File: src/rtl/fetch_unit_pkg.sv
// Shared definitions for the instruction-fetch stage: FSM states, HALT opcode, PC step.
package fetch_unit_pkg;

  typedef enum logic [1:0] {
    IDLE    = 2'd0,
    REQ     = 2'd1,
    BLOCKED = 2'd2,
    HALTED  = 2'd3
  } fetch_state_t;

  localparam logic [3:0]  HALT_OP_DEFAULT = 4'hF;
  localparam logic [15:0] PC_STEP         = 16'h0002;

endpackage

File: src/rtl/fetch_unit_cla.sv
// 16-bit carry-lookahead adder/subtractor (mode 0 = a+b, mode 1 = a-b), 4-bit groups.
module CLA_16bit (
  input  logic [15:0] a,
  input  logic [15:0] b,
  input  logic        mode,
  output logic [15:0] sum
);

  logic [15:0] bx, g, p, c;
  logic [2:0]  grp_g, grp_p;
  logic [3:0]  grp_c;

  always_comb begin
    bx = b ^ {16{mode}};
    g  = a & bx;
    p  = a ^ bx;
    for (int unsigned k = 0; k < 3; k++) begin
      grp_g[k] = g[4*k+3]
               | (p[4*k+3] & g[4*k+2])
               | (p[4*k+3] & p[4*k+2] & g[4*k+1])
               | (p[4*k+3] & p[4*k+2] & p[4*k+1] & g[4*k]);
      grp_p[k] = &p[4*k +: 4];
    end
    grp_c[0] = mode;
    for (int unsigned k = 1; k < 4; k++)
      grp_c[k] = grp_g[k-1] | (grp_p[k-1] & grp_c[k-1]);
    c = '0;
    for (int unsigned k = 0; k < 4; k++) begin
      c[4*k] = grp_c[k];
      for (int unsigned j = 1; j < 4; j++)
        c[4*k+j] = g[4*k+j-1] | (p[4*k+j-1] & c[4*k+j-1]);
    end
    sum = p ^ c;
  end

endmodule

File: src/rtl/fetch_unit.sv
// Instruction-fetch stage: PC, imem request FSM, IF/ID register with one-entry skid buffer.
module fetch_unit
  import fetch_unit_pkg::*;
#(
  parameter logic [15:0] RESET_PC = 16'h0000,
  parameter logic [3:0]  HALT_OP  = HALT_OP_DEFAULT
) (
  input  logic        clk,
  input  logic        rst_n,
  input  logic        stall,
  input  logic        branch_taken,
  input  logic [15:0] branch_pc,
  output logic        imem_req,
  output logic [15:0] imem_addr,
  input  logic        imem_ready,
  input  logic [15:0] imem_data,
  output logic        ifid_valid,
  output logic [15:0] ifid_instr,
  output logic [15:0] ifid_pc,
  output logic        halted
);

  fetch_state_t state;
  logic [15:0]  pc, pc_plus2, squash_addr, redirect_pc;
  logic         squash;
  logic         skid_valid;
  logic [15:0]  skid_instr, skid_pc;
  logic         deliver, to_ifid, is_halt;

  CLA_16bit u_pc_adder (
    .a    (pc),
    .b    (PC_STEP),
    .mode (1'b0),
    .sum  (pc_plus2)
  );

  assign redirect_pc = branch_pc & 16'hFFFE;
  assign deliver     = (state == REQ) && imem_ready && !squash;
  assign to_ifid     = !stall || !ifid_valid;
  assign is_halt     = (imem_data[15:12] == HALT_OP);

  // While a squashed response is outstanding the bus keeps the old address; pc already holds the target.
  assign imem_addr = squash ? squash_addr : pc;
  assign imem_req  = (state == REQ);
  assign halted    = (state == HALTED);

  always_ff @(posedge clk or negedge rst_n) begin
    if (!rst_n) begin
      state       <= IDLE;
      pc          <= RESET_PC;
      squash      <= 1'b0;
      squash_addr <= '0;
      ifid_valid  <= 1'b0;
      ifid_instr  <= '0;
      ifid_pc     <= '0;
      skid_valid  <= 1'b0;
      skid_instr  <= '0;
      skid_pc     <= '0;
    end else if (branch_taken) begin
      state      <= REQ;
      pc         <= redirect_pc;
      ifid_valid <= 1'b0;
      skid_valid <= 1'b0;
      squash     <= (state == REQ) && !imem_ready;
      if ((state == REQ) && !imem_ready && !squash)
        squash_addr <= pc;
    end else begin
      case (state)
        IDLE: state <= REQ;
        REQ: begin
          if (imem_ready) begin
            if (squash)        squash <= 1'b0;
            else if (is_halt)  state  <= HALTED;
            else if (!to_ifid) state  <= BLOCKED;
            else               pc     <= pc_plus2;
          end
        end
        BLOCKED: begin
          if (!stall) begin
            state <= REQ;
            pc    <= pc_plus2;
          end
        end
        default: ;
      endcase

      if (deliver && to_ifid) begin
        ifid_valid <= 1'b1;
        ifid_instr <= imem_data;
        ifid_pc    <= pc;
      end else if (deliver) begin
        skid_valid <= 1'b1;
        skid_instr <= imem_data;
        skid_pc    <= pc;
      end else if (!stall && skid_valid) begin
        ifid_valid <= 1'b1;
        ifid_instr <= skid_instr;
        ifid_pc    <= skid_pc;
        skid_valid <= 1'b0;
      end else if (!stall) begin
        ifid_valid <= 1'b0;
      end
    end
  end

endmodule

File: config.mk
export PLATFORM = asap7
export DESIGN_NAME = fetch_unit
export DESIGN_NICKNAME = d
export VERILOG_FILES = /design/src/rtl/fetch_unit_pkg.sv /design/src/rtl/fetch_unit_cla.sv /design/src/rtl/fetch_unit.sv
export SDC_FILE = /design/constraint.sdc
export NUM_CORES = 1
export LEC_CHECK = 0
export ABC_AREA = 1
export BUFFER_PORTS_ARGS = -buffer_cell BUFx2_ASAP7_75t_R
export CAP_MARGIN = 10
export CORE_MARGIN = 1
export CORE_UTILIZATION = 40
export CORNER = TC
export DETAILED_ROUTE_END_ITERATION = 8
export PLACE_DENSITY = 0.62
export SYNTH_ARGS = -nofsm -noshare
export SYNTH_HDL_FRONTEND = slang
export SYNTH_SLANG_ARGS = --single-unit
File: constraint.sdc
# times in ps, capacitances in fF
create_clock -name clk -period 440 [get_ports clk]
set_clock_uncertainty 15 [all_clocks]
set_input_delay 88 -clock clk [delete_from_list [all_inputs] [get_ports clk]]
set_output_delay 88 -clock clk [all_outputs]
set_load 2 [all_outputs]
Word-level counts from Yosys, hierarchy flattened
Cells that the tools add are included.
Operators by class
  bitwise operators: 18
  multiplexer cells: 33
  equal/unequal tests: 14
  reductions and logical operators: 28
Operator list (count)
  16-bit two-way mux: 13
  16-bit one-hot mux with 2 select lines: 1
  16-bit bitwise XOR: 1
  1-bit bitwise AND: 14
  1-bit two-way mux: 12
  2-bit two-way mux: 6
  3-bit by 2-bit != test with 1-bit output, second input constant: 3
  3-bit != test, second input constant: 3
  2-bit AND reduction: 4
  4-bit AND reduction: 2
  1-bit logical AND: 6
  2-bit one-hot mux with 3 select lines: 1
  3-bit AND reduction: 2
  6-bit AND reduction: 1
  2-bit nonzero test: 3
  3-bit nonzero test: 2
  5-bit AND reduction: 1
  2-bit == test, second input constant: 2
  4-bit == test, second input constant: 1
  1-bit zero test: 4
  4-bit by 1-bit != test with 1-bit output, second input constant: 1
  4-bit by 3-bit != test with 1-bit output, second input constant: 1
  4-bit nonzero test: 1
  1-bit NOT: 3
  other kinds (5): 5
Storage, ports and cells
  output and inout port bits: 51
  word-level logic and storage cells: 103
  bits of input ports: 37
  flip-flop bits (word level): 101

Longest topological paths before layout
Gate-level depths: netlist (run 1).
  depth in word-level cells: 14
  depth in mapped cells: 11
  gate-level depth less buffers: 9

Hierarchy
A second synthesis (run 1) with hierarchy kept.
Second synthesis, totals
  cells, all modules: 728
  area, all modules: 101.302 sq um
By module, submodules not included
  fetch_unit: cells an instance 622, area an instance 88.705 sq um, times used 1, seq. area each 38.287 sq um
  CLA_16bit: cells an instance 106, area an instance 12.597 sq um, times used 1, seq. area each 0.000 sq um

Worst setup path before layout (run 1)
OpenSTA, ideal clock, no wires.
  path type: input-to-reg
  start point: input branch_taken
  end point: register pc[14]
  stages on the path: 8
  library setup time: 24.3 ps
  data required time: 400.7 ps
  slack: 108.2 ps
  arrival: 292.5 ps
  path through: INVx1 AND3x1 AO21x1 NOR2x1 INVx2 BUFx3 NOR2x1 AOI21x1
On the way
  longest elaborated chain between the ends: 2
Ends and longest elaborated chain
  from (decl): line fetch_unit.sv:11  | input logic branch_taken,
  3-bit != test (no line) (tied with other cells)
  6-bit AND reduction (no line)
  to (signal assigned): line fetch_unit.sv:61  | pc <= redirect_pc;
  to (signal assigned): line fetch_unit.sv:75  | else pc <= pc_plus2;
  to (signal assigned): line fetch_unit.sv:81  | pc <= pc_plus2;
  to (decl): line fetch_unit.sv:24  | logic [15:0] pc, pc_plus2, squash_addr, redirect_pc;
Several ways; a longest one is shown, not always the timed one.
A chain may end at the register's enable or synchronous reset.

Worst setup path after layout (run 1)
  start point: register state[1]
  end point: register ifid_instr[1]
On the way
  longest elaborated chain between the ends: 6
Ends and longest elaborated chain
  from (decl): line fetch_unit.sv:23  | fetch_state_t state;
  from (signal assigned): line fetch_unit.sv:49  | state <= IDLE;
  from (signal assigned): line fetch_unit.sv:60  | state <= REQ;
  from (signal assigned): line fetch_unit.sv:69  | IDLE: state <= REQ;
  2-bit by 1-bit == test with 1-bit output (*): line fetch_unit.sv:38  | assign deliver = (state == REQ) && imem_ready && !squash;
  1-bit logical AND (*) (2 in a row): line fetch_unit.sv:38
  1-bit logical AND: line fetch_unit.sv:87  | if (deliver && to_ifid) begin
  2-bit by 1-bit != test with 1-bit output (no line) / 2-bit nonzero test (equally long branches)
  3-bit AND reduction (no line)
  to (signal assigned): line fetch_unit.sv:89  | ifid_instr <= imem_data;
  to (signal assigned): line fetch_unit.sv:97  | ifid_instr <= skid_instr;
  to (decl): line fetch_unit.sv:18  | output logic [15:0] ifid_instr,
Mark *: on every way between the ends. The rest lies on a longest branch, timed or not.

==> results.txt, run 1 <==
The flow ran to the end, and the final reports show no timing, DRC or antenna violations. The initial core utilization is 41.1%. 0 antenna diodes ended up in the layout.

The final standard cell utilization of the core came out at 47.7%. The H-tree was split into 3 levels. Global routing used 7.43% of the available tracks across all layers. Global routing finished with a remaining overflow of 0. The total internal power is 780 uW. In this run the deepest clock path goes through 2 buffers. The number of pins with negative max-slew slack in the final report came out at 0.

Of all cell types, the one taking the most synthesized area is DFFASRHQNx1_ASAP7_75t_R. The switching power share of the total is 41.9%. Per report_power, the sequential group accounts for 39.1% of the total. For this run, design rule violations remaining after detail routing come to 0. Once detail routing completed, the nets flagged for antenna violations numbered 0. The number of buffers inserted during clock tree synthesis came out at 9. The clock insertion delay at the later pin of the skew report is 67 ps.

By instance count, the cell type seen most on the critical path is NOR2x2_ASAP7_75t_R. Global routing used 14.2% of the available M3 tracks. The critical path is of the flip-flop to flip-flop type.

The hold buffer count at cts came out at 0. The clock transition at the registers of the reported paths came out at 30 ps. The total vias in the final route came out at 5328. The maximum operating frequency came out at 2460 MHz. The transition at the pin with the smallest max-transition slack came out at 204 ps. Of all nets on the critical path, the largest fanout is 18. The peak-usage layer in the global routing report is M2. Detailed placement ended at an HPWL of 1130 um. The routed wire length came out at 1550 um. The die covers 258 sq um.

The fraction of power consumed by the clock network is 10.7%. In this run the worst setup path begins at state[1]. In the global route stage, M4 resource usage came out at 1.96%. The net switching power of the design is 562 uW. Once the clock tree was built, the setup fixing pass inserted 0 buffers. The via count of the first global-routing pass came out at 5025. The worst path needs 406 ps of the cycle, external delays included. In this run the static leakage power is 0.0551 uW. The synthesized flop and latch total came out at 97. The horizontal die dimension is 16.1 um. The worst path buffer plus inverter count is 3. The arrival time of data at the critical path endpoint came out at 439 ps. The post-synthesis instance area came out at 79.1 sq um. The last weighted congestion value of the routability-driven placer came out at 0.561. The total power divided by cell area came out at 14600 nW/um^2.

The part of the total power dissipated in combinational logic is 50.3%. Setup violations remaining at the end of the flow were counted as 0. The count of max-cap constraint violations came out at 0.

The commonest cells after synthesis are DFFASRHQNx1_ASAP7_75t_R, INVx1_ASAP7_75t_R, OAI21x1_ASAP7_75t_R, NOR2x1_ASAP7_75t_R. For this run, the leading register cell type out of synthesis is DFFASRHQNx1_ASAP7_75t_R. In this run the critical register-to-register path is launched from state[1]. The hold violation total from the final report came out at 0. Yosys attributes the largest share of cell area to DFFASRHQNx1_ASAP7_75t_R, OAI21x1_ASAP7_75t_R, NOR2x1_ASAP7_75t_R. Counting tap cells, the placed design contains a total of 813 instances. Setup repair after global routing left no endpoint under its margin.

The number of filler cells placed in the layout is 1004. 88 I/O pins were placed. The tightest min-delay check is of the primary input to async pin type.

The number of clock sinks seen by CTS is 97. TritonCTS built the clock tree. The number of standard cells after synthesis is 554.

The cell at the slowest stage of the critical path is DFFASRHQNx1_ASAP7_75t_R. The detailed router finished its first iteration with 90 violations. The final sum of negative setup slack is 0 ps. The worst slack on hold paths came out at 14.0 ps.

The post-synthesis to final-layout area growth came out at 16.1%. The count of placed standard cells in the final layout, fillers left out came out at 829. Clock tree synthesis selected as its root buffer the cell BUFx4_ASAP7_75t_R.

Averaged over all synthesized cells, the footprint is 0.143 sq um. The largest incremental delay on the critical path is 81 ps. The top cell type's share of synthesized area came out at 46.5%. The yosys synthesis warning count is 1. The global-route wire length before repair came out at 2510 um. Entering global routing, the biggest net connects 55 pins.

The number of distinct library cell variants in the gate-level netlist after synthesis is 32. The iteration count of the initial detailed-routing pass is 3. The overall power of the completed layout is 1340 uW. Of the available clock period, the critical path in the final layout requires 92.2%. The worst setup path is captured at a flip-flop.

VDD sags by at most 2920 uV. The count of input and output buffers is 84. The share of the yosys chip area belonging to registers came out at 46.5%. The die extent in y is 16.1 um. The signal on the critical path passes through INVx3 > NOR2x2 > NAND2x2 > NOR2x2 > INVx4 > NOR2x1 > INVx2 > AO22x1 > OAI21x1.

The worst setup path is launched from a flip-flop. After detailed routing, the average wire length per cell comes to 1.87 um. The M2 capacity usage during global routing came out at 17.9%. The share of post-route cells with drive strength above 1 is 23.4%. For this run, asynchronously set or reset flops after synthesis account for 100%. Yosys instantiated no cell more often than DFFASRHQNx1_ASAP7_75t_R.

The number of core rows came out at 51. The data required time at the worst endpoint is 473 ps. The kind of cell with the highest combined delay along the critical path is simple AND/OR/NAND/NOR gates.

The via density per instance came out at 6.43. The worst slew margin relative to its limit came out at 36.2%. In the final design database the tool counted 759 nets. The placeable core region is 193 sq um.
==> worst paths after layout <==
| kind | slack [ps] | end | cells past startpoint |
|---|---|---|---|
| max in group asynchronous | 265 | squash_addr[4] | 2 |
| worst max register to register | 34 | ifid_instr[1] | 9 |
| worst min register to register | 48 | ifid_instr[4] | 3 |
| min in group clk | 22 | skid_instr[9] | 2 |
| worst max-delay path | 34 | ifid_instr[1] | 9 |
| worst min-delay path | 14 | squash_addr[10] | 1 |
==> sequential cells by signal (all words and copies together) (netlist names) <==
register / cells
ifid_instr: 16
skid_instr: 16
ifid_pc: 15
pc: 15
skid_pc: 15
squash_addr: 15
state: 2
ifid_valid: 1
skid_valid: 1
squash: 1
==> kinds of logic (layout without fill, tap and decap cells) <==
logic type	after synthesis	in the layout	synth area share (%)
AND/OR/NAND/NOR	129	129	15.0
AO/OA/AOI/OAI	206	206	28.5
buffers and inverters	115	191	8.86
other	2	99	0.111
XOR/XNOR	5	5	1.01
flip-flops	97	97	46.5
==> layout make-up <==
type | instances | area [sq um] | share of cell area (%)
Sequential cell | 97 | 36.8 | 40.0
Multi-Input combinational cell | 340 | 35.3 | 38.4
Timing Repair Buffer | 96 | 7.36 | 8.02
Tie cell | 99 | 4.33 | 4.71
Inverter | 79 | 3.57 | 3.89
Tap cell | 102 | 2.97 | 3.24
Clock buffer | 9 | 0.919 | 1.00
Clock inverter | 7 | 0.671 | 0.730
==> layer usage <==
layer  vias up  routed length [um]
M3         264                 740
M7           -                   0
M1        2043                   -
M4          57                 122
M6           0                   0
M5           0                  56
M2        2964                 629
==> cell usage in the layout, fill, tap and decap left out <==
cell type                instances
AND2x2_ASAP7_75t_R               6
AND3x1_ASAP7_75t_R               3
AND4x1_ASAP7_75t_R               2
AO21x1_ASAP7_75t_R              49
AO21x2_ASAP7_75t_R               1
AO22x1_ASAP7_75t_R              31
AO32x1_ASAP7_75t_R               1
AOI21x1_ASAP7_75t_R             12
AOI22x1_ASAP7_75t_R              2
BUFx2_ASAP7_75t_R               83
BUFx3_ASAP7_75t_R               10
BUFx4_ASAP7_75t_R                9
BUFx6f_ASAP7_75t_R               3
DFFASRHQNx1_ASAP7_75t_R         97
INVx1_ASAP7_75t_R               74
INVx2_ASAP7_75t_R                3
INVx3_ASAP7_75t_R                3
INVx4_ASAP7_75t_R                2
INVx5_ASAP7_75t_R                2
INVx6_ASAP7_75t_R                2
NAND2x1_ASAP7_75t_R             50
NAND2x2_ASAP7_75t_R              2
NAND3x1_ASAP7_75t_R              3
NOR2x1_ASAP7_75t_R              56
NOR2x2_ASAP7_75t_R               2
NOR3x1_ASAP7_75t_R               1
OA211x2_ASAP7_75t_R              1
OA21x2_ASAP7_75t_R              35
OAI21x1_ASAP7_75t_R             74
OR2x2_ASAP7_75t_R                1
OR3x1_ASAP7_75t_R                2
OR5x1_ASAP7_75t_R                1
TIEHIx1_ASAP7_75t_R             97
TIELOx1_ASAP7_75t_R              2
XOR2x2_ASAP7_75t_R               5
==> repair_timing <==
item | CTS | global route
gates resized for setup | 0 | 1
endpoints found under the setup margin | 0 | 16
hold endpoints to repair | 0 | 0
==> power by group through the flow <==
stage,combinational [uW],clock [uW],sequential (uW)
floorplan,551,0,524
global placement,673,0,531
detailed placement,680,0,534
CTS,682,145,525
global route,716,153,531
finish,675,143,524
==> metrics by stage <==
stage,area [sq um],setup slack [ps]
floorplan,83.4,108
global placement,90.3,17.6
detailed placement,90.3,8.82
CTS,91.8,9.49
global route,91.9,12.9
finish,91.9,34.2
(Power assumes the default switching activity.)
==> run 2: changes to the inputs <==
--- a/config.mk
+++ b/config.mk
@@ -5,14 +5,13 @@
 export SDC_FILE = /design/constraint.sdc
 export NUM_CORES = 1
 export LEC_CHECK = 0
-export ABC_AREA = 1
 export BUFFER_PORTS_ARGS = -buffer_cell BUFx2_ASAP7_75t_R
 export CAP_MARGIN = 10
 export CORE_MARGIN = 1
 export CORE_UTILIZATION = 40
 export CORNER = TC
 export DETAILED_ROUTE_END_ITERATION = 8
-export PLACE_DENSITY = 0.62
+export PLACE_DENSITY = 0.64
 export SYNTH_ARGS = -nofsm -noshare
 export SYNTH_HDL_FRONTEND = slang
 export SYNTH_SLANG_ARGS = --single-unit
==> constraint.sdc (replaced) <==
# times in ps, capacitances in fF
create_clock -name clk -period 340 [get_ports clk]
set_clock_uncertainty 15 [all_clocks]
set_input_delay 68 -clock clk [delete_from_list [all_inputs] [get_ports clk]]
set_output_delay 68 -clock clk [all_outputs]
set_load 2 [all_outputs]
==> run 2 against run 1 <==
  * Cell count rose by 0.72%
  * Cell area increased by 2.3%
  * Utilization rose by 1.7 points
  * Total power rose by 29%
  * First-iteration DRC count increased by 58%
  * Count of clock-buffer cells in the layout rose by 1
  * Synthesized cell count is 5.4% lower
  * Global-route usage up 0.55 points
==> results.txt, run 2 <==
Run status: finished, final reports clean (unchanged). The number of standard cells after synthesis came out at 524 (was 554). The worst slew margin relative to its limit is 62.4% (was 36.2%). Unrepaired setup endpoints after global routing: yes (was no). The leakage power summed over all cells is 0.0623 uW (was 0.0551 uW). CP Cell Sequence: INVx2 > BUFx12f > NAND2x2 > OA21x2 > BUFx6f (was INVx3 > NOR2x2 > NAND2x2 > NOR2x2 > INVx4 > NOR2x1 > INVx2 > AO22x1 > OAI21x1). The synthesized flop and latch total came to 97 (unchanged). The async set-or-reset flop fraction in the synthesized netlist is 100% (unchanged).

The clock root buffer is BUFx4_ASAP7_75t_R (unchanged). The largest incremental delay on the critical path is 68 ps (was 81 ps). The top cell type's share of synthesized area is 47.8% (was 46.5%).

The number of pins with negative max-slew slack in the final report came out at 0 (unchanged). Main area contributors after synthesis: DFFASRHQNx1_ASAP7_75t_R, AO21x1_ASAP7_75t_R, INVx1_ASAP7_75t_R (was DFFASRHQNx1_ASAP7_75t_R, OAI21x1_ASAP7_75t_R, NOR2x1_ASAP7_75t_R). The hold violation total from the final report is 0 (unchanged). The number of failing setup endpoints in the final timing report is 0 (unchanged). The maximum operating frequency came out at 3000 MHz. The routed wire length is 1640 um (was 1550 um). Most frequent cells in the layout: BUFx2_ASAP7_75t_R, DFFASRHQNx1_ASAP7_75t_R, TIEHIx1_ASAP7_75t_R, INVx1_ASAP7_75t_R, AO21x1_ASAP7_75t_R (was DFFASRHQNx1_ASAP7_75t_R, TIEHIx1_ASAP7_75t_R, BUFx2_ASAP7_75t_R, INVx1_ASAP7_75t_R, OAI21x1_ASAP7_75t_R). The category of the critical setup timing path is flip-flop to primary output (was flip-flop to flip-flop).

The mean instance size in the synthesized netlist was 0.147 sq um (was 0.143 sq um). The data required time at the worst endpoint is 257 ps (was 473 ps). The most common flop cell mapped by yosys is DFFASRHQNx1_ASAP7_75t_R (unchanged). The first-iteration detailed-routing DRC count is 142 (was 90). The total track usage is 7.98% (was 7.43%). Most numerous cell types in the synthesized netlist: DFFASRHQNx1_ASAP7_75t_R, INVx1_ASAP7_75t_R, AO21x1_ASAP7_75t_R, NAND2x1_ASAP7_75t_R, BUFx2_ASAP7_75t_R (was DFFASRHQNx1_ASAP7_75t_R, INVx1_ASAP7_75t_R, OAI21x1_ASAP7_75t_R, NOR2x1_ASAP7_75t_R).

The transition at the pin with the smallest max-transition slack is 120 ps (was 204 ps). The total vias in the final route is 5642 (was 5328). The net count reported at finish is 765 (was 759). The share of post-route cells with drive strength above 1 came out at 32.9% (was 23.4%).

The global-route wire length before repair is 2560 um (was 2510 um). The pin count of the biggest net entering global routing came out at 45 (was 55). Biggest regs: ifid_instr x16, skid_instr x16 (unchanged).

The maximum vdd drop came to 4450 uV (was 2920 uV). The most area-hungry cell type in the Yosys netlist is DFFASRHQNx1_ASAP7_75t_R (unchanged). The startpoint type of the worst setup path is a flip-flop (unchanged).

The arrival time of data at the critical path endpoint came to 250 ps (was 439 ps). The initial core utilization came to 40.4% (was 41.1%). The share of the clock period used by the worst path came out at 98.1%.

The post-synthesis to final-layout area growth is 22.2% (was 16.1%). The number of clock sinks seen by CTS is 97 (unchanged). The count of max-cap constraint violations came to 0 (unchanged). The most common cell after layout, fill and taps aside is BUFx2_ASAP7_75t_R. The clock insertion delay at the later pin of the skew report is 67 ps (about the same). The sort of element at the end of the critical path is a primary output (was flip-flop).

The antenna violation net count after detailed routing came out at 0 (unchanged). The detailed-routing wirelength on M2 is 625 um (was 629 um). The number of design rule violations left after detail routing was 0 (unchanged).

The number of buffers inserted during clock tree synthesis was 9 (unchanged). The antenna diode count came out at 0 (unchanged). The die extent in y is 15.9 um (was 16.1 um). The level count of the clock H-tree is 3 (unchanged). The via count of the first global-routing pass is 5188 (was 5025). The total half-perimeter wirelength after legalization and detailed placement came to 1180 um (was 1130 um).

The post-route minimum period is 333 ps. The largest fanout on the critical path was 12 (was 18). The mean routed wirelength per cell was 1.97 um (was 1.87 um). The cell at the slowest stage of the critical path is DFFASRHQNx1_ASAP7_75t_R (unchanged). The most numerous cell in the Yosys netlist was DFFASRHQNx1_ASAP7_75t_R (unchanged). The number of primary I/O pins is 88 (unchanged).

The via density per instance came to 6.76 (was 6.43). The worst slack on hold paths came out at 3.85 ps (was 14.0 ps). The residual overflow from global routing is 0 (unchanged). The iteration count of the initial detailed-routing pass is 4 (was 3). The share of the yosys chip area belonging to registers came out at 47.8% (was 46.5%).

The yosys synthesis warning count is 1 (unchanged). The number of distinct library cell variants in the gate-level netlist after synthesis is 34 (was 32). The overall die area came to 252 sq um (was 258 sq um). The clock transition at the registers of the reported paths was 31 ps (was 30 ps).

The TritonCTS clock tree is built (unchanged). The length of routed M3 wiring came to 811 um (was 740 um). The maximum count of clock buffers along a single path came out at 2 (unchanged).

The count of input and output buffers was 84 (unchanged). The total power divided by cell area came out at 18400 nW/um^2 (was 14600 nW/um^2). The last weighted congestion value of the routability-driven placer is 0.564 (was 0.561). The number of core rows is 51 (unchanged).

The placeable core region came out at 190 sq um (was 193 sq um). The horizontal die dimension is 15.9 um (was 16.1 um). The total length of routed M4 wires was 146 um (was 122 um). The worst min-delay path class is primary input to async pin (unchanged). The overall power of the completed layout is 1730 uW (was 1340 uW).

The post-synthesis instance area came out at 76.9 sq um (was 79.1 sq um).
## run 2: cell count changes in the layout (fill, tap and decap cells not counted), sizes merged, moves of 18 or more
| cell | previous run | this run |
|---|---|---|
| AND3 | 3 | 23 |
| OAI21 | 74 | 19 |
| AO22 | 31 | 0 |
| BUF | 105 | 151 |
| NAND2 | 52 | 30 |
| NOR2 | 58 | 26 |
| AND2 | 6 | 24 |
| AO221 | 0 | 18 |
## run 2: per-layer routing
layer | up-vias | global-route usage [%] | part of all wire (%)
M4 | 63 | 2.19 | 8.9
M6 | 0 | 0 | 0
M3 | 311 | 15.6 | 49
M7 | - | 0 | 0
M1 | 2091 | - | -
M2 | 3175 | 18.8 | 38
M5 | 2 | 2.71 | 3.6
## run 2: per-stage QoR
stage                     setup TNS, ps  setup WS [ps]  cell area (sq um)  util (%)  cells
final                                 0           6.58               94.0      49.4    835
after global routing              -1.65          -1.24               94.0      49.4    835
after CTS                             0           3.71               92.2      48.4    821
after detailed placement              0           13.7               89.4      47.0    794
after global placement                0           14.6               89.4      47.0    794
after floorplan                       0           38.4               81.2         -    621
## run 2: repair_timing
| action | 4_1_cts | 5_1_grt |
|---|---|---|
| endpoints found under the hold margin | 33 | 11 |
| setup endpoints to repair | 15 | 18 |
| setup buffers | 1 | 3 |
| gates resized for setup | 3 | 14 |
| cloned | 0 | 1 |
| pin swaps | 0 | 8 |
| hold buffers | 10 | 11 |
## run 2: cell families after synthesis
kind of cell / Yosys count / synth area share [%]
and+or+nand+nor: 126 / 14.6
buffers and inverters: 120 / 9.36
DFF: 97 / 47.8
AOI/OAI and AO/OA: 179 / 28.1
other: 2 / 0.114
## run 2: critical path: cells and delay by family (launching register included)
kind | cells | cell delay, ps
buf+inv | 3 | 61
compound gates | 1 | 25
flops | 1 | 68
simple gates | 1 | 18
## run 2: worst paths after layout
path	from	end	slack (ps)	depth (start not counted)
worst max-delay path	squash	imem_addr[15]	7	5
worst min-delay path	rst_n	ifid_pc[8]	4	2
worst max register to register	state[1]	pc[11]	12	6
worst min register to register	ifid_instr[7]	ifid_instr[7]	40	1
max in group asynchronous	rst_n	ifid_instr[1]	203	3
min in group clk	imem_data[8]	skid_instr[8]	6	2
## run 2: area by class of cell
type | instances | area, sq um
Fill cell | 1008 | 96.4
Sequential cell | 97 | 36.8
Inverter | 75 | 3.34
Timing Repair Buffer | 141 | 11.3
Clock buffer | 10 | 1.09
Tie cell | 99 | 4.33
Multi-Input combinational cell | 305 | 33.3
Clock inverter | 6 | 0.816
Tap cell | 102 | 2.97
## run 2: power by group
group | switching [uW] | internal [uW] | leakage (uW)
logic | 455 | 402 | 0.0422
registers | 113 | 569 | 0.0180
clock network | 125 | 68.8 | 0.00207
total | 693 | 1040 | 0.0623
==> run 3: changes to the inputs <==
--- a/config.mk
+++ b/config.mk
@@ -7,6 +7,7 @@
 export LEC_CHECK = 0
 export BUFFER_PORTS_ARGS = -buffer_cell BUFx2_ASAP7_75t_R
 export CAP_MARGIN = 10
+export CORE_ASPECT_RATIO = 0.9
 export CORE_MARGIN = 1
 export CORE_UTILIZATION = 40
 export CORNER = TC
==> run 3 against run 2 <==
  * Sequential share of layout area shrank 0.27 points
  * Cell count down 0.72%
  * Sequential cell count did not move
  * Via count up 2.5%
  * Combinational power hardly changed
  * Total power increased by 0.57%
  * Register-to-register slack got worse by 7 ps
==> results.txt, run 3 (synthesized netlist as in run 2, its figures left out) <==
The pin count of the biggest net entering global routing came to 68 (was 45). The post-synthesis to final-layout area growth came out at 23.0% (was 22.2%). The number of failing setup endpoints in the final timing report is 0 (unchanged).

The number of buffers inserted during clock tree synthesis came to 9 (unchanged). The TritonCTS clock tree was built (unchanged). The number of primary I/O pins is 88 (unchanged). The leakage power summed over all cells is 0.0626 uW (was 0.0623 uW).

The overall power of the completed layout is 1740 uW (was 1730 uW). The mean routed wirelength per cell was 2.03 um (was 1.97 um). The final instance area is 94.6 sq um (was 94.0 sq um).

The post-route minimum period came out at 335 ps (was 333 ps). The total track usage came out at 8.11% (was 7.98%). The area occupied by multi-input gates came out at 33.3 sq um (unchanged). The worst slew margin relative to its limit is 62.0% (was 62.4%). The arrival time of data at the critical path endpoint is 252 ps (was 250 ps). The hold violation total from the final report was 0 (unchanged).

The clock root buffer is BUFx4_ASAP7_75t_R (unchanged). The total half-perimeter wirelength after legalization and detailed placement was 1170 um (was 1180 um). The maximum vdd drop came to 4110 uV (was 4450 uV). The count of input and output buffers is 84 (unchanged). The worst min-delay path class was primary input to async pin (unchanged). The routed wire length is 1680 um (was 1640 um). The category of the critical setup timing path is flip-flop to primary output (unchanged). The level count of the clock H-tree came out at 3 (unchanged). The worst path buffer plus inverter count came out at 3 (unchanged). The number of pins with negative max-slew slack in the final report came out at 0 (unchanged).

CP Cell Sequence: INVx2 > BUFx12f > NAND2x2 > OA21x2 > BUFx2 (was INVx2 > BUFx12f > NAND2x2 > OA21x2 > BUFx6f). The number of design rule violations left after detail routing is 0 (unchanged). The worst slack on hold paths came out at 2.68 ps (was 3.85 ps). The sort of element at the end of the critical path is a primary output (unchanged).

The most common cell after layout, fill and taps aside is BUFx2_ASAP7_75t_R (unchanged). The initial core utilization came to 40.7% (was 40.4%). The maximum operating frequency is 2980 MHz (was 3000 MHz). The total power divided by cell area came out at 18400 nW/um^2 (about the same).

The number of clock sinks seen by CTS was 97 (unchanged). Unrepaired setup endpoints after global routing: yes (unchanged). The residual overflow from global routing is 0 (unchanged). The share of post-route cells with drive strength above 1 is 32.9% (unchanged).

The combined flip-flop and latch cell area is 36.8 sq um (unchanged). The dominant delay contributor by cell family on the critical path is buffers and inverters (was flip-flops). The placeable core region was 189 sq um (was 190 sq um). The clock transition at the registers of the reported paths came out at 34 ps (was 31 ps). The number of filler cells placed in the layout is 984 (was 1008). The iteration count of the initial detailed-routing pass is 4 (unchanged). Most frequent cells in the layout: BUFx2_ASAP7_75t_R, DFFASRHQNx1_ASAP7_75t_R, TIEHIx1_ASAP7_75t_R, INVx1_ASAP7_75t_R, AO21x1_ASAP7_75t_R (unchanged). The data required time at the worst endpoint came to 257 ps (about the same). The count of max-cap constraint violations is 0 (unchanged). The share of the clock period used by the worst path came out at 98.6% (was 98.1%). Run status: finished, final reports clean (unchanged). The via density per instance came out at 6.97 (was 6.76).

The number of core rows was 48 (was 51). The startpoint type of the worst setup path is a flip-flop (unchanged). The via count of the first global-routing pass is 5233 (was 5188). The antenna diode count came out at 0 (unchanged). The horizontal die dimension is 16.6 um (was 15.9 um). Biggest regs: ifid_instr x16, skid_instr x16 (unchanged). The largest fanout on the critical path came to 6 (was 12). The first-iteration detailed-routing DRC count came out at 223 (was 142). The largest incremental delay on the critical path is 70 ps (was 68 ps). The die extent in y came to 15.2 um (was 15.9 um). The total vias in the final route came out at 5782 (was 5642). The clock insertion delay at the later pin of the skew report is 70 ps (was 67 ps). The cell at the slowest stage of the critical path was DFFASRHQNx1_ASAP7_75t_R (unchanged).

The transition at the pin with the smallest max-transition slack came out at 122 ps (was 120 ps). The maximum count of clock buffers along a single path came out at 2 (unchanged). The net count reported at finish came out at 765 (unchanged). The overall die area was 252 sq um (about the same). The area of placed instances came out at 88.9 sq um (was 89.4 sq um). The last weighted congestion value of the routability-driven placer came to 0.552 (was 0.564). The global-route wire length before repair is 2650 um (was 2560 um).

The antenna violation net count after detailed routing is 0 (unchanged).
==> run 3: final cells by class <==
class | instances | share of cell area (%)
tie | 99 | 4.58
inverter | 75 | 3.53
clock inverter | 7 | 1.79
timing repair buffer | 141 | 12.1
multi-input combinational | 305 | 35.2
clock buffer | 9 | 0.971
tap | 96 | 2.96
sequential | 97 | 38.9
==> run 3: per-stage QoR <==
stage               TNS (ps)  cells  util, %  worst slack [ps]
finish                     0    829     50.1              4.83
global route           -16.9    829     50.1             -2.90
CTS                        0    825     49.5              1.12
detailed placement         0    783     47.0              2.82
global placement           0    783     47.0              5.12
floorplan                  0    621        -              38.4
==> run 3: power breakdown <==
part	total, uW	internal, uW	leakage (uW)	switching (uW)
clock network	203	64.4	0.00215	139
registers	682	568	0.0180	114
logic	857	401	0.0424	456
total	1740	1030	0.0626	709
==> run 3: worst paths after layout <==
check / start / to / slack, ps / depth (start not counted)
min in group clk: branch_taken / ifid_valid / 6 / 2
hold reg to reg: ifid_instr[10] / ifid_instr[10] / 40 / 1
setup reg to reg: squash / pc[11] / 6 / 7
setup / recovery: squash / imem_addr[8] / 5 / 5
max in group asynchronous: rst_n / pc[5] / 203 / 3
hold / removal: rst_n / skid_pc[9] / 3 / 2
==> run 3: per-layer routing <==
layer / part of all wire, % / wire length [um] / track usage, %
M7: 0 / 0 / 0
M6: 0 / 0 / 0
M5: 2.9 / 49 / 2.09
M4: 8.6 / 145 / 2.63
M3: 49 / 815 / 15.7
M2: 40 / 668 / 19.3
==> run 3: repair_timing <==
action / 4_1_cts / 5_1_grt
setup buffers: 3 / 0
pin swaps: 0 / 6
gates resized for setup: 3 / 19
endpoints found under the setup margin: 16 / 15
gates cloned: 0 / 2
hold buffers: 23 / 3
hold endpoints to repair: 52 / 3
